===== src/rtl/reset_sequencer_pkg.sv =====
`default_nettype none
// ============================================================================
// Module  : reset_sequencer_pkg
// Brief   : Shared types and helpers for the reset sequencer.
// Revision: 1.0  initial release
// ============================================================================
package reset_sequencer_pkg;

    typedef enum logic [1:0] {
        CAUSE_POR  = 2'd0,
        CAUSE_TRAP = 2'd1,
        CAUSE_WDT  = 2'd2
    } cause_t;

    typedef enum logic [1:0] {
        ST_HOLD   = 2'd0,
        ST_RUN    = 2'd1,
        ST_LOCKED = 2'd2
    } state_t;

    localparam int TRAP_COUNT_W = 4;

    // $clog2 of 1 is 0; a counter still needs at least one bit.
    function automatic int cnt_width(input int n);
        return (n > 1) ? $clog2(n) : 1;
    endfunction

endpackage
`default_nettype wire


===== src/rtl/reset_sequencer_wdt.sv =====
`default_nettype none
// ============================================================================
// Module  : reset_sequencer_wdt
// Brief   : Watchdog: kick level-change detect plus idle counter, flags expiry.
// Revision: 1.0  initial release
// ============================================================================
module reset_sequencer_wdt
    import reset_sequencer_pkg::*;
#(
    parameter int WDT_CYCLES = 1024
) (
    input  logic clk,
    input  logic power_on_reset,
    input  logic kick,
    input  logic active,
    input  logic clear,
    output logic expire
);

    localparam int              CNT_W    = cnt_width(WDT_CYCLES);
    localparam logic [CNT_W-1:0] CNT_LAST = CNT_W'(WDT_CYCLES - 1);

    logic             kick_prev_q;
    logic [CNT_W-1:0] cnt_q;
    logic [CNT_W-1:0] cnt_d;
    logic             kicked;

    assign kicked = kick ^ kick_prev_q;
    assign expire = active && !kicked && (cnt_q == CNT_LAST);

    // Counter idles at zero outside RUN so every RUN stint starts fresh.
    always_comb begin
        cnt_d = cnt_q + CNT_W'(1);
        if (clear || !active || kicked) begin
            cnt_d = '0;
        end
    end

    always_ff @(posedge clk) begin
        kick_prev_q <= kick;
        if (power_on_reset) begin
            cnt_q <= '0;
        end else begin
            cnt_q <= cnt_d;
        end
    end

endmodule
`default_nettype wire


===== src/rtl/reset_sequencer.sv =====
`default_nettype none
// ============================================================================
// Module  : reset_sequencer
// Brief   : System reset generator with trap restart, lock-up and optional
//           watchdog (enabled by defining RESET_SEQUENCER_WDT_EN).
// Revision: 1.0  initial release
// ============================================================================
module reset_sequencer
    import reset_sequencer_pkg::*;
#(
    parameter int HOLD_CYCLES  = 8,
    parameter int TRAP_RETRIES = 3,
    parameter int WDT_CYCLES   = 1024
) (
    input  logic                    clk,
    input  logic                    power_on_reset,
    input  logic                    trap,
    input  logic                    kick,
    output logic                    system_reset,
    output logic [TRAP_COUNT_W-1:0] trap_count,
    output logic                    locked,
    output logic [1:0]              reset_cause
);

    localparam int                       HOLD_W      = cnt_width(HOLD_CYCLES);
    localparam logic [HOLD_W-1:0]        HOLD_LOAD   = HOLD_W'(HOLD_CYCLES - 1);
    localparam logic [TRAP_COUNT_W-1:0]  RETRY_LIMIT = TRAP_COUNT_W'(TRAP_RETRIES);
    localparam logic [TRAP_COUNT_W-1:0]  COUNT_MAX   = '1;

    state_t                  state_q,        state_d;
    logic [HOLD_W-1:0]       hold_cnt_q,     hold_cnt_d;
    logic [TRAP_COUNT_W-1:0] trap_count_q,   trap_count_d;
    cause_t                  cause_q,        cause_d;
    logic                    system_reset_q, system_reset_d;
    logic                    locked_q,       locked_d;
    logic                    wdt_expire;

`ifdef RESET_SEQUENCER_WDT_EN
    reset_sequencer_wdt #(
        .WDT_CYCLES     (WDT_CYCLES)
    ) u_wdt (
        .clk            (clk),
        .power_on_reset (power_on_reset),
        .kick           (kick),
        .active         (state_q == ST_RUN),
        .clear          (state_d != ST_RUN),
        .expire         (wdt_expire)
    );
`else
    logic unused_kick;
    assign unused_kick = kick;
    assign wdt_expire  = 1'b0;
`endif

    always_comb begin
        state_d        = state_q;
        hold_cnt_d     = hold_cnt_q;
        trap_count_d   = trap_count_q;
        cause_d        = cause_q;
        system_reset_d = system_reset_q;
        locked_d       = locked_q;
        case (state_q)
            ST_HOLD: begin
                if (hold_cnt_q == '0) begin
                    state_d        = ST_RUN;
                    system_reset_d = 1'b0;
                end else begin
                    hold_cnt_d = hold_cnt_q - HOLD_W'(1);
                end
            end
            ST_RUN: begin
                // A trap outranks a simultaneous watchdog expiry.
                if (trap) begin
                    system_reset_d = 1'b1;
                    if (trap_count_q < RETRY_LIMIT) begin
                        state_d    = ST_HOLD;
                        hold_cnt_d = HOLD_LOAD;
                        cause_d    = CAUSE_TRAP;
                        if (trap_count_q != COUNT_MAX) begin
                            trap_count_d = trap_count_q + TRAP_COUNT_W'(1);
                        end
                    end else begin
                        state_d  = ST_LOCKED;
                        locked_d = 1'b1;
                    end
                end else if (wdt_expire) begin
                    state_d        = ST_HOLD;
                    hold_cnt_d     = HOLD_LOAD;
                    cause_d        = CAUSE_WDT;
                    system_reset_d = 1'b1;
                end
            end
            ST_LOCKED: begin
                system_reset_d = 1'b1;
                locked_d       = 1'b1;
            end
            default: begin
                state_d        = ST_HOLD;
                hold_cnt_d     = HOLD_LOAD;
                system_reset_d = 1'b1;
            end
        endcase
    end

    always_ff @(posedge clk) begin
        if (power_on_reset) begin
            state_q        <= ST_HOLD;
            hold_cnt_q     <= HOLD_LOAD;
            trap_count_q   <= '0;
            cause_q        <= CAUSE_POR;
            system_reset_q <= 1'b1;
            locked_q       <= 1'b0;
        end else begin
            state_q        <= state_d;
            hold_cnt_q     <= hold_cnt_d;
            trap_count_q   <= trap_count_d;
            cause_q        <= cause_d;
            system_reset_q <= system_reset_d;
            locked_q       <= locked_d;
        end
    end

    assign system_reset = system_reset_q;
    assign trap_count   = trap_count_q;
    assign locked       = locked_q;
    assign reset_cause  = cause_q;

endmodule
`default_nettype wire


===== config.mk =====
export PLATFORM = ihp-sg13g2
export DESIGN_NAME = reset_sequencer
export DESIGN_NICKNAME = d
export VERILOG_FILES = /design/src/rtl/reset_sequencer_pkg.sv /design/src/rtl/reset_sequencer_wdt.sv /design/src/rtl/reset_sequencer.sv
export SDC_FILE = /design/constraint.sdc
export NUM_CORES = 1
export LEC_CHECK = 0
export BUFFER_PORTS_ARGS = -buffer_cell sg13g2_buf_2
export CAP_MARGIN = 10
export CORE_AREA = 18 18 81 84
export DETAILED_ROUTE_END_ITERATION = 8
export DIE_AREA = 0 0 99 102
export GPL_TIMING_DRIVEN = 0
export PLACE_DENSITY_LB_ADDON = 0.15
export SYNTH_ARGS = -nofsm -noshare
export SYNTH_HDL_FRONTEND = slang
export SYNTH_SLANG_ARGS = --single-unit

===== constraint.sdc =====
create_clock -name clk -period 2.7 [get_ports clk]
set_input_delay 0.135 -clock clk [delete_from_list [all_inputs] [get_ports clk]]
set_output_delay 0.135 -clock clk [all_outputs]
set_load 0.1 [all_outputs]

===== ihp-sg13g2_excerpts/config.mk =====
# Excerpt of ihp-sg13g2/config.mk
# A value set with ?= is a default, which the design's own settings replace.
export DONT_USE_CELLS += \
sg13g2_lgcp_1 \
sg13g2_sighold \
sg13g2_slgcp_1 \
sg13g2_dfrbp_2
export MIN_ROUTING_LAYER    ?= Metal2
export MAX_ROUTING_LAYER    ?= Metal5

===== ihp-sg13g2_excerpts/tech.lef =====
# Excerpt of ihp-sg13g2/lef/sg13g2_tech.lef
LAYER Metal2
  TYPE ROUTING ;
  DIRECTION VERTICAL ;
  PITCH 0.48 ;
  WIDTH 0.20 ;
END Metal2
LAYER Metal3
  TYPE ROUTING ;
  DIRECTION HORIZONTAL ;
  PITCH 0.42 ;
  WIDTH 0.20 ;
END Metal3
LAYER Metal4
  TYPE ROUTING ;
  DIRECTION VERTICAL ;
  PITCH 0.48 ;
  WIDTH 0.20 ;
END Metal4
LAYER Metal5
  TYPE ROUTING ;
  DIRECTION HORIZONTAL ;
  PITCH 0.42 ;
  WIDTH 0.20 ;
END Metal5
# Excerpt of ihp-sg13g2/lef/sg13g2_stdcell.lef
SITE CoreSite
  CLASS CORE ;
  SIZE 0.48 BY 3.78 ;
END CoreSite

===== ihp-sg13g2_excerpts/setRC.tcl =====
# Excerpt of ihp-sg13g2/setRC.tcl
# kohm/um and pF/um, for estimates until the routed wires are extracted.
set_layer_rc -layer Metal2 -resistance 2.53519E-03 -capacitance 1.69121E-04
set_layer_rc -layer Metal3 -resistance 1.54329E-03 -capacitance 1.82832E-04
set_layer_rc -layer Metal4 -resistance 6.31424E-04 -capacitance 1.66454E-04
set_layer_rc -layer Metal5 -resistance 6.84051E-04 -capacitance 8.57431E-05
set_wire_rc -signal -resistance 2.07259E-03 -capacitance 1.73072E-04
set_wire_rc -clock -resistance 2.48603E-03 -capacitance 1.44812E-04

===== ihp-sg13g2_excerpts/cells.lib =====
/* Parts of the Liberty data used for synthesis and timing (excerpt, values as in the source). It
   holds, for a selection of cell families, the type with the most instances after synthesis (run
   1). It also covers part of the worst setup path after synthesis (run 1). Some of that path's arcs
   have their delay table, with only the index points near the path's slews and loads. Everything
   else is left out. */
/* ihp-sg13g2/lib/sg13g2_stdcell_typ_1p20V_25C.lib */
library (sg13g2_stdcell_typ_1p20V_25C) {
  delay_model : table_lookup;
  capacitive_load_unit (1,pf);
  leakage_power_unit : "1pW";
  time_unit : "1ns";
  voltage_unit : "1V";
  input_threshold_pct_fall : 50;
  input_threshold_pct_rise : 50;
  nom_temperature : 25;
  nom_voltage : 1.2;
  output_threshold_pct_fall : 50;
  output_threshold_pct_rise : 50;
  slew_lower_threshold_pct_fall : 20;
  slew_lower_threshold_pct_rise : 20;
  slew_upper_threshold_pct_fall : 80;
  slew_upper_threshold_pct_rise : 80;
  operating_conditions (sg13g2_stdcell_typ_1p20V_25C) {
    process : 1;
    temperature : 25;
    voltage : 1.2;
  }
  lu_table_template (TIMING_DELAY_7x7ds1) {
    variable_1 : input_net_transition;
    variable_2 : total_output_net_capacitance;
  }
  cell (sg13g2_a21oi_1) {
    area : 9.072;
    cell_leakage_power : 114.477;
    pin (Y) {
      direction : "output";
      function : "!((A1*A2)+B1)";
      timing () {
        related_pin : "A2";
        timing_sense : negative_unate;
        timing_type : combinational;
        cell_rise (TIMING_DELAY_7x7ds1) {
          index_1 ("0.0966, 0.174");
          index_2 ("0.001, 0.0234");
          values ( \
            "0.0831245, 0.219637", \
            "0.100136, 0.247476" \
          );
        }
      }
    }
    pin (A1) {
      direction : "input";
      capacitance : 0.00301392;
    }
    pin (A2) {
      direction : "input";
      capacitance : 0.00304949;
    }
    pin (B1) {
      direction : "input";
      capacitance : 0.00287829;
    }
  }
  cell (sg13g2_dfrbpq_1) {
    area : 48.9888;
    cell_leakage_power : 510.516;
    pin (Q) {
      direction : "output";
      function : "IQ";
      timing () {
        related_pin : "CLK";
        timing_sense : non_unate;
        timing_type : rising_edge;
        cell_rise (TIMING_DELAY_7x7ds1) {
          index_1 ("0.0186, 0.0966");
          index_2 ("0.108, 0.18, 0.3");
          values ( \
            "0.456284, 0.655461, 0.98727", \
            "0.494267, 0.693571, 1.02603" \
          );
        }
      }
    }
    pin (CLK) {
      direction : "input";
      capacitance : 0.00276968;
    }
    pin (D) {
      direction : "input";
      capacitance : 0.00141962;
    }
    pin (RESET_B) {
      direction : "input";
      capacitance : 0.00508666;
    }
    ff (IQ,IQN) {
      clear : "RESET_B'";
      clocked_on : "CLK";
      next_state : "D";
    }
  }
  cell (sg13g2_nand2_1) {
    area : 7.2576;
    pin (Y) {
      direction : "output";
      function : "!(A*B)";
      timing () {
        related_pin : "A";
        timing_sense : negative_unate;
        timing_type : combinational;
        cell_fall (TIMING_DELAY_7x7ds1) {
          index_1 ("0.174, 0.3294, 0.6408");
          index_2 ("0.001, 0.0234");
          values ( \
            "0.0657727, 0.201198", \
            "0.083334, 0.257155", \
            "0.108238, 0.339725" \
          );
        }
      }
    }
    pin (A) {
      direction : "input";
      capacitance : 0.00288593;
    }
    pin (B) {
      direction : "input";
      capacitance : 0.00297812;
    }
  }
  cell (sg13g2_o21ai_1) {
    area : 9.072;
    cell_leakage_power : 126.64;
    pin (Y) {
      direction : "output";
      function : "!((A1+A2)*B1)";
      timing () {
        related_pin : "A2";
        timing_sense : negative_unate;
        timing_type : combinational;
        cell_fall (TIMING_DELAY_7x7ds1) {
          index_1 ("0.0186, 0.0966, 0.174");
          index_2 ("0.001, 0.0234");
          values ( \
            "0.0393224, 0.133673", \
            "0.0625656, 0.168741", \
            "0.0752713, 0.197652" \
          );
        }
      }
    }
    pin (A1) {
      direction : "input";
      capacitance : 0.00337155;
    }
    pin (A2) {
      direction : "input";
      capacitance : 0.0033406;
    }
    pin (B1) {
      direction : "input";
      capacitance : 0.00320963;
    }
  }
}

Yosys cells after proc, flatten, opt, wreduce, memory -nomap -nowiden
Cells that the tools add are included.
{"block": "op_classes", "add_sub_neg": 2, "order_cmp": 1, "eq_ne": 8, "n_mux": 16, "bitwise_logic": 1, "reduce_logical": 9}
{"operator": "2-bit two-way mux", "count": 5}
{"operator": "2-bit inequality test, second input constant", "count": 5}
{"operator": "3-bit two-way mux", "count": 3}
{"operator": "3-bit one-hot mux with 3 select lines", "count": 1}
{"operator": "3-bit AND reduction", "count": 3}
{"operator": "4-bit AND reduction", "count": 2}
{"operator": "2-bit one-hot mux with 3 select lines", "count": 1}
{"operator": "4-bit by 1-bit adder with 4-bit output, second input constant", "count": 1}
{"operator": "4-bit by 2-bit less-than comparator with 1-bit output, second input constant", "count": 1}
{"operator": "1-bit two-way mux", "count": 4}
{"operator": "4-bit inequality test, second input constant", "count": 1}
{"operator": "1-bit one-hot mux with 2 select lines", "count": 2}
{"operator": "3-bit zero test", "count": 1}
{"operator": "3-bit by 1-bit subtractor with 3-bit output, second input constant", "count": 1}
{"operator": "2-bit by 1-bit == test with 1-bit output, second input constant", "count": 1}
{"operator": "2-bit == test, second input constant", "count": 1}
{"operator": "2-bit zero test", "count": 1}
{"operator": "2-bit AND reduction", "count": 1}
{"operator": "2-bit nonzero test", "count": 1}
{"operator": "1-bit NOT", "count": 1}
{"block": "word_totals", "ff_bits": 13, "inputBits": 4, "out_inout_bits": 8, "word_cells": 43}

Longest topological paths before layout
Gate-level depths: netlist (run 1).
{"block": "depth", "ltp_word": 4, "depth_mapped": 5, "mapped_depth_nobuf": 4}

Least setup slack after synthesis (run 1)
OpenSTA, ideal clock, no wires.
{"block": "synth_timing", "path_type": "flip-flop to flip-flop", "startpoint": "register trap_count_q[0], in the netlist trap_count[0]", "endpoint": "register hold_cnt_q[1]", "setup_ns": 0.119, "arrival_ns": 0.985, "required_ns": 2.581, "setup_slack_ns": 1.596, "path_stages_with_launch": 5, "path_buffers": 0, "synth_period_minus_slack_ns": 1.104, "cell_sequence": "dfrbpq_1 -> nand2_1 -> a21oi_1 -> o21ai_1 -> a21o_1"}
{"block": "synth_via", "elab_chain_cells": 3}
{"item": "start: declaration", "line_no": "reset_sequencer.sv:32", "source": "logic [TRAP_COUNT_W-1:0] trap_count_q, trap_count_d;"}
{"item": "start signal: assignment", "line_no": "reset_sequencer.sv:116", "source": "trap_count_q <= trap_count_d;"}
{"item": "4-bit by 2-bit less-than comparator with 1-bit output", "line_no": "reset_sequencer.sv:75", "source": "if (trap_count_q < RETRY_LIMIT) begin"}
{"item": "2-bit inequality test (no source line)"}
{"item": "4-bit AND reduction (no source line)"}
{"item": "end signal: assignment", "line_no": "reset_sequencer.sv:115", "source": "hold_cnt_q <= hold_cnt_d;"}
{"item": "end: declaration", "line_no": "reset_sequencer.sv:31", "source": "logic [HOLD_W-1:0] hold_cnt_q, hold_cnt_d;"}
Every way passes these cells.
A chain may end at the register's enable or synchronous reset.

Worst setup path after layout (run 1)
{"block": "layout_timing", "startpoint": "register state_q[0]", "endpoint": "register trap_count_q[0], in the netlist trap_count[0]"}
{"block": "layout_via", "elab_chain_cells": 2}
{"item": "start: declaration", "line_no": "reset_sequencer.sv:30", "source": "state_t state_q, state_d;"}
{"item": "start signal: assignment", "line_no": "reset_sequencer.sv:114", "source": "state_q <= state_d;"}
{"item": "2-bit by 1-bit == test with 1-bit output", "line_no": "reset_sequencer.sv:62", "source": "case (state_q)"}
{"item": "4-bit AND reduction (no source line)"}
Every way passes these cells.

The excerpt's cells in the synthesized netlist (run 1)
{"cell_type": "dfrbpq_1", "count": 12, "total_area_um2": 587.9}
{"cell_type": "o21ai_1", "count": 8, "total_area_um2": 72.6}
{"cell_type": "a21oi_1", "count": 6, "total_area_um2": 54.4}
{"cell_type": "nand2_1", "count": 3, "total_area_um2": 21.8}
{"cell_type": "other types (17)", "count": 36, "total_area_um2": 366.5}
{"cell_type": "all cells", "count": 65, "total_area_um2": 1103.1}

Worst setup path after synthesis (run 1), arc by arc
OpenSTA, ideal clock, no wires.
{"block": "synth_path_start", "path_type": "flip-flop to flip-flop", "launch_clk_at_ns": 0.0000}
{"cell_type": "dfrbpq_1", "arc": "CLK -> Q", "edge_in_out": "rise -> rise", "input_slew_ns": 0.0000, "fanout": 4, "load_cap_pF": 0.1117, "cell_delay_ns": 0.4574, "t_out_ns": 0.4574}
{"cell_type": "nand2_1", "arc": "A -> Y", "edge_in_out": "rise -> fall", "input_slew_ns": 0.4570, "fanout": 4, "load_cap_pF": 0.0117, "cell_delay_ns": 0.1875, "t_out_ns": 0.6449}
{"cell_type": "a21oi_1", "arc": "A2 -> Y", "edge_in_out": "fall -> rise", "input_slew_ns": 0.1487, "fanout": 3, "load_cap_pF": 0.0101, "cell_delay_ns": 0.1529, "t_out_ns": 0.7978}
{"cell_type": "o21ai_1", "arc": "A2 -> Y", "edge_in_out": "rise -> fall", "input_slew_ns": 0.1194, "fanout": 1, "load_cap_pF": 0.0028, "cell_delay_ns": 0.0750, "t_out_ns": 0.8728}
{"cell_type": "a21o_1", "arc": "A2 -> X", "edge_in_out": "fall -> fall", "input_slew_ns": 0.0446, "fanout": 1, "load_cap_pF": 0.0014, "cell_delay_ns": 0.1122, "t_out_ns": 0.9850}
{"block": "synth_capture", "arrival_ns": 0.9850, "required_ns": 2.5808, "setup_slack_ns": 1.5958}

==> reports/qor.json, run 1 <==
{
  "status": {
    "run_status": "finished, final reports clean"
  },
  "drt": {
    "remaining_drc_errors": 0,
    "drt_initial_violations": 23,
    "metal3_length_um": 763,
    "detailedRoute.firstPassIterationCount": 3,
    "detailroute.via_count": 461,
    "wl_um": 1720,
    "final_antenna_net_count": 0,
    "detail_route.wl_per_cell_um": 19.3,
    "metal4_wl_post_dr_um": 6,
    "routedLengthmetal2_um": 947,
    "per_cell_via_count_in_the_routed_design": 5.18
  },
  "setup_path": {
    "setup.worst_path.class": "reg2reg",
    "critical_path_peak_fanout": 8,
    "path_cells": "buf_16 -> buf_1 -> nor2b_2 -> nand4_1 -> xor2_1 -> nor2_1",
    "cp_data_required_time_ns": 2.75,
    "critPathArrivalTime_ns": 1.22,
    "slowest_delay_ns": 0.23,
    "crit_path_start_kind": "flop",
    "worst_path_max_delay_cell": "sg13g2_dfrbpq_1",
    "endpoint_kind": "flop"
  },
  "synth": {
    "synth_compound_area_share_pct": 14.8,
    "synth_sequential_area_ratio_pct": 53.3,
    "register_bit_total_from_synthesis": 12,
    "yosys-top-cells-count": "sg13g2_dfrbpq_1, sg13g2_o21ai_1, sg13g2_a21oi_1, sg13g2_nor2_1, sg13g2_inv_1",
    "syn_inst": 65,
    "synth_comb_area_leader": "simple AND/OR/NAND/NOR gates",
    "synth.distinct_cells": 21,
    "synth.largest_area_cell": "sg13g2_dfrbpq_1",
    "yosys-mux-area-fraction_pct": 1.81,
    "ys.flop_type": "sg13g2_dfrbpq_1",
    "post_synth_main_area_contributors": "sg13g2_dfrbpq_1, sg13g2_o21ai_1, sg13g2_a21oi_1",
    "synthSimpleGateAreaFrac_pct": 19.6,
    "synth_xor_area_share_pct": 1.32,
    "synthMostInstantiatedCell": "sg13g2_dfrbpq_1",
    "yosys_top_cell_area_share_pct": 53.3,
    "synth_area_um2": 1100,
    "synth.yosys.warnings": 1,
    "synth_area_per_cell_um2": 17.0
  },
  "floorplanning": {
    "dieWidth_um": 99,
    "pin_count": 12,
    "fp.coreArea_um2": 4010,
    "tapCellCount": 0,
    "floorplan.die_area_um2": 10100,
    "initial_utilization_pct": 27.5,
    "dieHeight_um": 102,
    "fp-row-count": 17
  },
  "clock_tree": {
    "worst_skew_pair.late_latency_ns": 0.16,
    "clk_transition_reported_paths_ns": 0.06,
    "clkSinkCount": 12,
    "tritoncts": "done",
    "post-cts-setup-buffers": 0,
    "cts.root.buffer_cell": "sg13g2_buf_2",
    "clk_path_buf_depth": 2,
    "count_of_instances_resized_after_the_clock_tree_is_built": 0,
    "cts_made_buffers": 3,
    "cts_max_level": 1,
    "post_cts_hold_buffer_count": 0
  },
  "hold_path": {
    "hold_path_class": "in2reg"
  },
  "finish": {
    "final-instance-count-excl-fill": 89,
    "num-nets-final": 95,
    "drive_above_1_share_pct": 16.9,
    "num-fill-cells": 268,
    "diodes": 0,
    "area_growth_pct": 17.6,
    "postLayoutCellArea_um2": 1300,
    "finalCoreUtilization_pct": 32.4
  },
  "placement": {
    "post_dp_cell_area_um2": 1270,
    "gp_congestion": 0.467,
    "hpwl_after_detailed_placement_um": 1370,
    "dp_slack_ns": 1.54,
    "count_of_input_and_output_buffers": 8,
    "dp_cell_count": 86
  },
  "job": {
    "drv.max_cap_violation_count": 0
  },
  "grt": {
    "first_global_vias": 476,
    "antenna_violations_before_repair": 0,
    "grt_max_degree": 9,
    "grt.total_usage_pct": 2.71,
    "congestion_overflow_gr": 0,
    "grt_first_pass_wirelength_um": 2890
  },
  "sta": {
    "finalHoldViolCount": 0,
    "worst_slew_margin_rel_pct": 91.5,
    "max_freq_mhz": 854,
    "setup-tns-final_ns": 0,
    "fin_crit_sh_pct": 43.4,
    "fin_worst_hold_slack_ns": 0.124,
    "rsz0062_at_grt": "no",
    "skew_ns": 0.00143,
    "drv_fanout": 0,
    "postLayoutSetupSlackWorst_ns": 1.53,
    "transition_time_at_the_pin_with_the_least_slew_margin_ns": 0.214,
    "final_max_slew_viol_count": 0,
    "setup_violations": 0,
    "period_needed_ns": 1.17
  },
  "pwr": {
    "power_density_nw_per_um2": 241,
    "power.static_leakage_nw": 173,
    "ir_drop_mv": 1.02,
    "finalPower_mw": 0.313
  }
}
-- path summary, 6_finish.rpt --
check / endpoint / cells after the start / start / slack (ns)
max: trap_count[0] / 6 / state_q[0] / 1.53
max reg2reg: trap_count[0] / 6 / state_q[0] / 1.53
min: locked / 2 / power_on_reset / 0.12
min reg2reg: locked / 2 / locked / 0.30
-- cells by family (layout without fill, tap and decap cells) --
logic type / Yosys count / after routing
other: 2 / 13
xor gates and xnor gates: 1 / 1
and+or+nand+nor: 24 / 24
AOI/OAI and AO/OA: 17 / 17
DFF: 12 / 12
buffers and inverters: 8 / 21
muxes: 1 / 1
-- registers in the layout, indices dropped and copies added, names as in the netlist --
register and count:
hold_cnt_q 3, trap_count 4, locked 1, state_q 2, reset_cause 1, system_reset 1
-- final cells by class --
cell class                      count  area (µm²)  share of cell area, %
Buffer                              3        59.9                   4.62
Inverter                            5        27.2                   2.10
Clock buffer                        3        27.2                   2.10
Tie cell                           13        94.3                   7.27
Sequential cell                    12         588                   45.3
Timing Repair Buffer               10        87.1                   6.71
Multi-Input combinational cell     43         414                   31.9
-- power by group --
part / switching (mW) / internal [mW]
Sequential: 0.00248 / 0.237
Clock: 0.0333 / 0.0222
Combinational: 0.0121 / 0.00545
-- worst max-delay path: cells and delay by family, from the launching register on --
family | cells | cell delay (ns)
buffers and inverters | 2 | 0.25
xor gates and xnor gates | 1 | 0.15
DFF | 1 | 0.23
and+or+nand+nor | 3 | 0.44
-- cells in the final DEF (no fill, tap or decap), drive strengths merged --
cell,n
buf,16
dfrbpq,12
tiehi,12
o21ai,8
nor2,7
a21oi,6
inv,5
nor2b,5
nand3,3
nand2,3
nand4,3
nand2b,2
a21o,2
nand3b,1
xor2,1
a22oi,1
mux2,1
tielo,1
-- metal layers --
layer | GRT usage (%) | part of all wire, % | vias to the layer above
Metal5 | 0 | 0 | -
Metal4 | 0 | 0.35 | 0
Metal3 | 4.35 | 44 | 2
Metal2 | 6.72 | 55 | 193
Metal1 | - | - | 266
Power figures use the tool's default switching activity.
==> run 2, diff against run 1 <==
==> constraint.sdc (replaced) <==
create_clock -name clk -period 1.1 [get_ports clk]
set_input_delay 0.055 -clock clk [delete_from_list [all_inputs] [get_ports clk]]
set_output_delay 0.055 -clock clk [all_outputs]
set_load 0.1 [all_outputs]
==> run 2 against run 1 <==
- flip-flop and latch count unchanged
- hold slack worse by 0.10 ns
- sequential power up 150%
- sequential share of layout area down 0.43 points
- non-clock buffer count unchanged
- design area up 1.3%
- die area unchanged
- total power rose to 2.5 times the previous value
- clock-buffer cell count up 1
- setup slack worse by 1.4 ns
- critical path type unchanged
- highest routed layer unchanged
==> reports/qor.json, run 2 (same netlist as run 1, synthesis figures left out) <==
{
  "finish": {
    "layout.area.seq": {"value": 590, "unit": "µm²", "change": "was 588 µm²"},
    "diodes": {"value": 0, "change": "unchanged"},
    "area_growth": {"value": 19.1, "unit": "%", "change": "was 17.6%"},
    "drive_above_1_share": {"value": 20.0, "unit": "%", "change": "was 16.9%"},
    "largest_register_ff_count": {"value": 4, "change": "unchanged"},
    "commonest_cells_after_routing_fill_and_taps_aside": {"value": "sg13g2_buf_2, sg13g2_tiehi, sg13g2_dfrbpq_1", "change": "was sg13g2_dfrbpq_1, sg13g2_tiehi, sg13g2_buf_2"},
    "multi_input_comb_area": {"value": 419, "unit": "µm²", "change": "was 414 µm²"},
    "num-nets-final": {"value": 95, "change": "unchanged"},
    "postLayoutCellArea": {"value": 1310, "unit": "µm²", "change": "was 1300 µm²"},
    "num-fill-cells": {"value": 282, "change": "was 268"}
  },
  "grt": {
    "grt_max_degree": {"value": 9, "change": "unchanged"},
    "grt.total_usage": {"value": 2.74, "unit": "%", "change": "was 2.71%"},
    "congestion_overflow_gr": {"value": 0, "change": "unchanged"},
    "grt_first_pass_wirelength": {"value": 2920, "unit": "µm", "change": "was 2890 µm"},
    "antenna_violations_before_repair": {"value": 0, "change": "unchanged"},
    "first_global_vias": {"value": 508, "change": "was 476"}
  },
  "clock_tree": {
    "cts.root.buffer_cell": {"value": "sg13g2_buf_2", "change": "unchanged"},
    "post_cts_hold_buffer_count": {"value": 0, "change": "unchanged"},
    "count_of_instances_resized_after_the_clock_tree_is_built": {"value": 0, "change": "unchanged"},
    "cts_made_buffers": {"value": 3, "change": "unchanged"},
    "post-cts-setup-buffers": {"value": 0, "change": "unchanged"},
    "cts_max_level": {"value": 1, "change": "unchanged"},
    "clk_path_buf_depth": {"value": 2, "change": "unchanged"},
    "clkSinkCount": {"value": 12, "change": "unchanged"},
    "clk_transition_reported_paths": {"value": 0.07, "unit": "ns", "change": "was 0.06 ns"},
    "tritoncts": {"value": "done", "change": "unchanged"},
    "worst_skew_pair.late_latency": {"value": 0.17, "unit": "ns", "change": "was 0.16 ns"}
  },
  "floorplanning": {
    "fp.coreArea": {"value": 4010, "unit": "µm²", "change": "unchanged"},
    "floorplan.die_area": {"value": 10100, "unit": "µm²", "change": "unchanged"},
    "fp-row-count": {"value": 17, "change": "unchanged"},
    "tapCellCount": {"value": 0, "change": "unchanged"},
    "dieHeight": {"value": 102, "unit": "µm", "change": "unchanged"},
    "dieWidth": {"value": 99, "unit": "µm", "change": "unchanged"},
    "pin_count": {"value": 12, "change": "unchanged"},
    "initial_utilization": {"value": 27.5, "unit": "%", "change": "unchanged"}
  },
  "sta": {
    "final_max_slew_viol_count": {"value": 0, "change": "unchanged"},
    "finalHoldViolCount": {"value": 0, "change": "unchanged"},
    "fin_crit_sh": {"value": 88.3, "unit": "%", "change": "was 43.4%"},
    "transition_time_at_the_pin_with_the_least_slew_margin": {"value": 0.215, "unit": "ns", "change": "was 0.214 ns"},
    "skew": {"value": 0.00439, "unit": "ns", "change": "was 0.00143 ns"},
    "max_freq": {"value": 1030, "unit": "MHz", "change": "was 854 MHz"},
    "drv_fanout": {"value": 0, "change": "unchanged"},
    "setup-tns-final": {"value": 0, "unit": "ns", "change": "unchanged"},
    "period_needed": {"value": 0.971, "unit": "ns", "change": "was 1.17 ns"},
    "rsz0062_at_grt": {"value": "no", "change": "unchanged"},
    "setup_violations": {"value": 0, "change": "unchanged"},
    "worst_slew_margin_rel": {"value": 91.4, "unit": "%", "change": "was 91.5%"}
  },
  "status": {
    "run_status": {"value": "finished, final reports clean", "change": "unchanged"}
  },
  "setup_path": {
    "path_cells": {"value": "buf_16 -> nor2b_2 -> nand4_1 -> xor2_1 -> nor2_1", "change": "was buf_16 -> buf_1 -> nor2b_2 -> nand4_1 -> xor2_1 -> nor2_1"},
    "critical_path_peak_fanout": {"value": 3, "change": "was 8"},
    "cp_data_required_time": {"value": 1.15, "unit": "ns", "change": "was 2.75 ns"},
    "timing.reg2reg.setup_slack": {"value": 0.13, "unit": "ns", "change": "was 1.53 ns"},
    "setup.worst_path.class": {"value": "reg2reg", "change": "unchanged"},
    "critPathArrivalTime": {"value": 1.03, "unit": "ns", "change": "was 1.22 ns"},
    "worstReg2RegEnd": {"value": "trap_count[0]", "change": "unchanged"},
    "worst_path_max_delay_cell": {"value": "sg13g2_dfrbpq_1", "change": "unchanged"},
    "endpoint_kind": {"value": "flop", "change": "unchanged"},
    "timing.rr.start": {"value": "state_q[0]", "change": "unchanged"},
    "worst_r2r_path_cells": {"value": 5, "change": "was 6"},
    "crit_path_start_kind": {"value": "flop", "change": "unchanged"},
    "slowest_delay": {"value": 0.23, "unit": "ns", "change": "about the same"}
  },
  "drt": {
    "metal4_wl_post_dr": {"value": 36, "unit": "µm", "change": "was 6 µm"},
    "routedLengthmetal2": {"value": 925, "unit": "µm", "change": "was 947 µm"},
    "wl": {"value": 1700, "unit": "µm", "change": "was 1720 µm"},
    "metal3_length": {"value": 739, "unit": "µm", "change": "was 763 µm"},
    "detailroute.via_count": {"value": 475, "change": "was 461"},
    "detailedRoute.firstPassIterationCount": {"value": 4, "change": "was 3"},
    "per_cell_via_count_in_the_routed_design": {"value": 5.28, "change": "was 5.18"},
    "remaining_drc_errors": {"value": 0, "change": "unchanged"},
    "detail_route.wl_per_cell": {"value": 18.9, "unit": "µm", "change": "was 19.3 µm"},
    "final_antenna_net_count": {"value": 0, "change": "unchanged"},
    "drt_initial_violations": {"value": 36, "change": "was 23"}
  },
  "hold_path": {
    "min_from": {"value": "power_on_reset", "change": "unchanged"},
    "hold_path_depth": {"value": 2, "change": "unchanged"},
    "hold_path_class": {"value": "in2reg", "change": "unchanged"},
    "min_to": {"value": "reset_cause[0]", "change": "was locked"}
  },
  "placement": {
    "gp_congestion": {"value": 0.485, "change": "was 0.467"},
    "hpwl_after_detailed_placement": {"value": 1330, "unit": "µm", "change": "was 1370 µm"},
    "count_of_input_and_output_buffers": {"value": 8, "change": "unchanged"},
    "post_dp_cell_area": {"value": 1270, "unit": "µm²", "change": "about the same"}
  },
  "pwr": {
    "power_density": {"value": 600, "unit": "nW/µm²", "change": "was 241 nW/µm²"},
    "power.static_leakage": {"value": 171, "unit": "nW", "change": "was 173 nW"},
    "ir_drop": {"value": 2.66, "unit": "mV", "change": "was 1.02 mV"}
  },
  "job": {
    "drv.max_cap_violation_count": {"value": 0, "change": "unchanged"}
  }
}
## run 2: per-layer routing
metal	vias up	track usage (%)	part of all wire (%)
Metal1	264	-	-
Metal4	0	0	2.1
Metal2	202	6.91	54
Metal5	-	0	0
Metal3	9	4.31	43
## run 2: through the flow
stage	hold WS [ns]	power (mW)	utilization [%]	std cells	setup slack, ns
6_report	0.0208	0.788	32.8	90	0.129
5_1_grt	0.0196	0.822	32.8	90	0.0205
4_1_cts	0.0192	0.798	32.6	90	0.0208
3_5_place_dp	0.213	0.641	31.7	86	0.0548
3_3_place_gp	0.281	0.640	31.4	84	0.135
2_1_floorplan	0.188	0.630	-	76	0.0214
## run 2: how the worst max path moves through the flow
stage | start | end | slack (ns) | cells after the start
floorplan | trap_count[1] | hold_cnt_q[1] | 0.02 | 4
global placement | state_q[0] | trap_count[0] | 0.13 | 5
detailed placement | state_q[0] | locked | 0.05 | 6
CTS | state_q[0] | locked | 0.02 | 6
global route | state_q[0] | trap_count[0] | 0.02 | 5
finish | state_q[0] | trap_count[0] | 0.13 | 5
## run 2: where the power goes
part,internal [mW],switching (mW)
sequential,0.580,0.00565
combinational,0.0134,0.0296
clock,0.0649,0.0940
## run 2: final cells by class
cell class | count | share of cell area, %
sequential | 12 | 44.9
multi-input combinational | 43 | 31.9
tie | 13 | 7.18
timing repair buffer | 10 | 6.77
buffer | 3 | 4.56
clock buffer | 4 | 2.62
inverter | 5 | 2.07
## run 2: critical path, delay by kind of cell (launching register included)
family,cells,cell delay (ns)
and+or+nand+nor,3,0.38
buffers and inverters,1,0.09
DFF,1,0.23
xor gates and xnor gates,1,0.15
==> run 3, diff against run 2 <==
--- a/config.mk
+++ b/config.mk
@@ -5,7 +5,7 @@
 export SDC_FILE = /design/constraint.sdc
 export NUM_CORES = 1
 export LEC_CHECK = 0
-export BUFFER_PORTS_ARGS = -buffer_cell sg13g2_buf_2
+export BUFFER_PORTS_ARGS = -buffer_cell sg13g2_buf_4
 export CAP_MARGIN = 10
 export CORE_AREA = 18 18 81 84
 export DETAILED_ROUTE_END_ITERATION = 8
==> run 3 against run 2 <==
- sequential share of layout area shrank 1.3 points
- critical path depth increased by 1
- cell count did not move
- clock power about the same
- hold slack about the same
- combinational power rose by 3%
- core utilization is 0.95 points higher
- non-clock buffer count unchanged
- total power shrank 0.17%
- design area increased by 2.9%
- global-route usage increased by 0.14 points
- via count is 2.3% lower
- critical endpoint is now locked
- largest power group unchanged
- highest routed layer unchanged
==> reports/qor.json, run 3 (same netlist as run 1, synthesis figures left out) <==
{
  "status": {
    "run_status": {"value": "finished, final reports clean", "change": "unchanged"}
  },
  "setup_path": {
    "setup.worst_path.class": {"value": "reg2reg", "change": "unchanged"},
    "path_cells": {"value": "buf_16 -> buf_2 -> nand2b_1 -> a21oi_1 -> a21oi_1 -> a21oi_1", "change": "was buf_16 -> nor2b_2 -> nand4_1 -> xor2_1 -> nor2_1"},
    "crit_path_start_kind": {"value": "flop", "change": "unchanged"},
    "worst_path_max_delay_cell": {"value": "sg13g2_dfrbpq_1", "change": "unchanged"},
    "critical_path_peak_fanout": {"value": 8, "change": "was 3"},
    "critical-path-top-cell-by-count": "sg13g2_a21oi_1",
    "endpoint_kind": {"value": "flop", "change": "unchanged"},
    "crit_cells": {"value": 6, "change": "was 5"},
    "worst_r2r_path_cells": {"value": 6, "change": "was 5"},
    "critPathArrivalTime": {"value": 1.05, "unit": "ns", "change": "was 1.03 ns"},
    "slowest_delay": {"value": 0.23, "unit": "ns", "change": "about the same"},
    "crit_family": {"value": "compound AO/OA/AOI/OAI gates", "change": "was simple AND/OR/NAND/NOR gates"},
    "cp_num_buf_inv": {"value": 2, "change": "was 1"},
    "cp_data_required_time": {"value": 1.15, "unit": "ns", "change": "about the same"}
  },
  "sta": {
    "skew": {"value": 0.00297, "unit": "ns", "change": "was 0.00439 ns"},
    "rsz0062_at_grt": {"value": "no", "change": "unchanged"},
    "finalHoldViolCount": {"value": 0, "change": "unchanged"},
    "drv_fanout": {"value": 0, "change": "unchanged"},
    "final_max_slew_viol_count": {"value": 0, "change": "unchanged"},
    "worst_slew_margin_rel": {"value": 91.6, "unit": "%", "change": "was 91.4%"},
    "fin_crit_sh": {"value": 91.0, "unit": "%", "change": "was 88.3%"},
    "period_needed": {"value": 1.00, "unit": "ns", "change": "was 0.971 ns"},
    "setup-tns-final": {"value": 0, "unit": "ns", "change": "unchanged"},
    "max_freq": {"value": 999, "unit": "MHz", "change": "was 1030 MHz"},
    "setup_violations": {"value": 0, "change": "unchanged"},
    "transition_time_at_the_pin_with_the_least_slew_margin": {"value": 0.211, "unit": "ns", "change": "was 0.215 ns"},
    "fin_worst_hold_slack": {"value": 0.0210, "unit": "ns", "change": "was 0.0208 ns"}
  },
  "pwr": {
    "ir_drop": {"value": 2.35, "unit": "mV", "change": "was 2.66 mV"},
    "clock_power_share": {"value": 19.8, "unit": "%", "change": "was 20.2%"},
    "power_frac_seq": {"value": 74.6, "unit": "%", "change": "was 74.4%"},
    "internal_power": {"value": 0.660, "unit": "mW", "change": "was 0.659 mW"},
    "power.static_leakage": {"value": 170, "unit": "nW", "change": "was 171 nW"},
    "switching_power": {"value": 0.126, "unit": "mW", "change": "was 0.129 mW"},
    "power_density": {"value": 582, "unit": "nW/µm²", "change": "was 600 nW/µm²"},
    "power.combinational.fraction": {"value": 5.6, "unit": "%", "change": "was 5.5%"},
    "switching_share": {"value": 16.1, "unit": "%", "change": "was 16.4%"}
  },
  "drt": {
    "detailedRoute.firstPassIterationCount": {"value": 4, "change": "unchanged"},
    "detailroute.via_count": {"value": 464, "change": "was 475"},
    "per_cell_via_count_in_the_routed_design": {"value": 5.16, "change": "was 5.28"},
    "wl": {"value": 1720, "unit": "µm", "change": "was 1700 µm"},
    "drt_initial_violations": {"value": 51, "change": "was 36"},
    "final_antenna_net_count": {"value": 0, "change": "unchanged"},
    "remaining_drc_errors": {"value": 0, "change": "unchanged"},
    "detail_route.wl_per_cell": {"value": 19.1, "unit": "µm", "change": "was 18.9 µm"}
  },
  "grt": {
    "grt_max_degree": {"value": 9, "change": "unchanged"},
    "congestion_overflow_gr": {"value": 0, "change": "unchanged"},
    "antenna_violations_before_repair": {"value": 0, "change": "unchanged"},
    "grt.total_usage": {"value": 2.88, "unit": "%", "change": "was 2.74%"},
    "grt_first_pass_wirelength": {"value": 3000, "unit": "µm", "change": "was 2920 µm"},
    "first_global_vias": {"value": 484, "change": "was 508"}
  },
  "finish": {
    "diodes": {"value": 0, "change": "unchanged"},
    "finalCoreUtilization": {"value": 33.7, "unit": "%", "change": "was 32.8%"},
    "final-instance-count-excl-fill": {"value": 90, "change": "unchanged"},
    "area_growth": {"value": 22.5, "unit": "%", "change": "was 19.1%"},
    "most_common_library_cell_in_the_layout_ignoring_fill_and_taps": "sg13g2_tiehi",
    "largest_register_ff_count": {"value": 4, "change": "unchanged"},
    "commonest_cells_after_routing_fill_and_taps_aside": {"value": "sg13g2_tiehi, sg13g2_dfrbpq_1, sg13g2_o21ai_1, sg13g2_buf_4", "change": "was sg13g2_buf_2, sg13g2_tiehi, sg13g2_dfrbpq_1"},
    "drive_above_1_share": {"value": 18.9, "unit": "%", "change": "was 20.0%"},
    "num-nets-final": {"value": 95, "change": "unchanged"}
  },
  "clock_tree": {
    "worst_skew_pair.late_latency": {"value": 0.17, "unit": "ns", "change": "about the same"},
    "cts_max_level": {"value": 1, "change": "unchanged"},
    "clk_transition_reported_paths": {"value": 0.07, "unit": "ns", "change": "about the same"},
    "post-cts-setup-buffers": {"value": 0, "change": "unchanged"},
    "cts_made_buffers": {"value": 3, "change": "unchanged"},
    "clkSinkCount": {"value": 12, "change": "unchanged"},
    "tritoncts": {"value": "done", "change": "unchanged"},
    "cts.root.buffer_cell": {"value": "sg13g2_buf_2", "change": "unchanged"},
    "clk_path_buf_depth": {"value": 2, "change": "unchanged"}
  },
  "hold_path": {
    "hold_path_depth": {"value": 2, "change": "unchanged"},
    "hold_path_class": {"value": "in2reg", "change": "unchanged"}
  },
  "floorplanning": {
    "dieWidth": {"value": 99, "unit": "µm", "change": "unchanged"},
    "fp-row-count": {"value": 17, "change": "unchanged"},
    "tapCellCount": {"value": 0, "change": "unchanged"},
    "pin_count": {"value": 12, "change": "unchanged"},
    "initial_utilization": {"value": 27.5, "unit": "%", "change": "unchanged"},
    "dieHeight": {"value": 102, "unit": "µm", "change": "unchanged"},
    "floorplan.die_area": {"value": 10100, "unit": "µm²", "change": "unchanged"},
    "fp.coreArea": {"value": 4010, "unit": "µm²", "change": "unchanged"}
  },
  "placement": {
    "dp_cell_count": {"value": 86, "change": "unchanged"},
    "gp_congestion": {"value": 0.474, "change": "was 0.485"},
    "count_of_input_and_output_buffers": {"value": 8, "change": "unchanged"},
    "hpwl_after_detailed_placement": {"value": 1320, "unit": "µm", "change": "was 1330 µm"}
  },
  "job": {
    "drv.max_cap_violation_count": {"value": 0, "change": "unchanged"}
  }
}
-- run 3: changes by cell type in the layout (fill, tap and decap cells not counted) --
cell and delta:
sg13g2_buf_4 +8, sg13g2_a21oi_1 +1, sg13g2_buf_2 -8, sg13g2_a21oi_2 -1
-- run 3: routing by layer --
| metal | up-vias | GRT usage (%) | wire, µm |
|---|---|---|---|
| Metal5 | - | 0 | 0 |
| Metal4 | 0 | 0 | 21 |
| Metal3 | 6 | 4.20 | 707 |
| Metal2 | 195 | 7.66 | 989 |
| Metal1 | 263 | - | - |
-- run 3: final timing paths --
kind / startpoint / end / slack (ns)
max: state_q[0] / locked / 0.1
min: power_on_reset / reset_cause[0] / 0.02
max reg2reg: state_q[0] / locked / 0.1
min reg2reg: reset_cause[0] / reset_cause[0] / 0.30
-- run 3: power groups by stage --
stage	Clock, mW	Sequential [mW]	Combinational, mW
floorplan	0	0.600	0.0306
global placement	0	0.598	0.0431
detailed placement	0	0.598	0.0437
CTS	0.167	0.585	0.0439
global route	0.186	0.585	0.0496
finish	0.156	0.587	0.0441
-- run 3: repair_timing --
item | 4_1_cts | 5_1_grt
gates resized for setup | 0 | 1
setup endpoints to repair | 0 | 4
hold buffers | 0 | 0
-- run 3: final cells by class --
| cell class | instances | area [µm²] |
|---|---|---|
| inverters | 5 | 27.2 |
| tie cells | 13 | 94.3 |
| plain buffers | 3 | 59.9 |
| multi-input cells | 43 | 414 |
| clock buffers | 4 | 34.5 |
| repair buffers | 10 | 132 |
| fillers | 275 | 2660 |
| flip-flops and latches | 12 | 590 |
-- run 3: worst reg2reg max path, delay by kind of cell (launching register included) --
family | cells | stage delay, ns
AO/OA/AOI/OAI | 3 | 0.35
flip-flops | 1 | 0.23
buffers and inverters | 2 | 0.20
AND/OR/NAND/NOR | 1 | 0.09
-- run 3: per-stage QoR --
stage	worst slack (ns)	total power, mW	cell area (µm²)
2_1_floorplan	0.0214	0.630	1180
3_3_place_gp	0.137	0.641	1300
3_5_place_dp	0.0506	0.642	1320
4_1_cts	0.0216	0.797	1350
5_1_grt	0.000489	0.820	1350
6_report	0.0989	0.787	1350
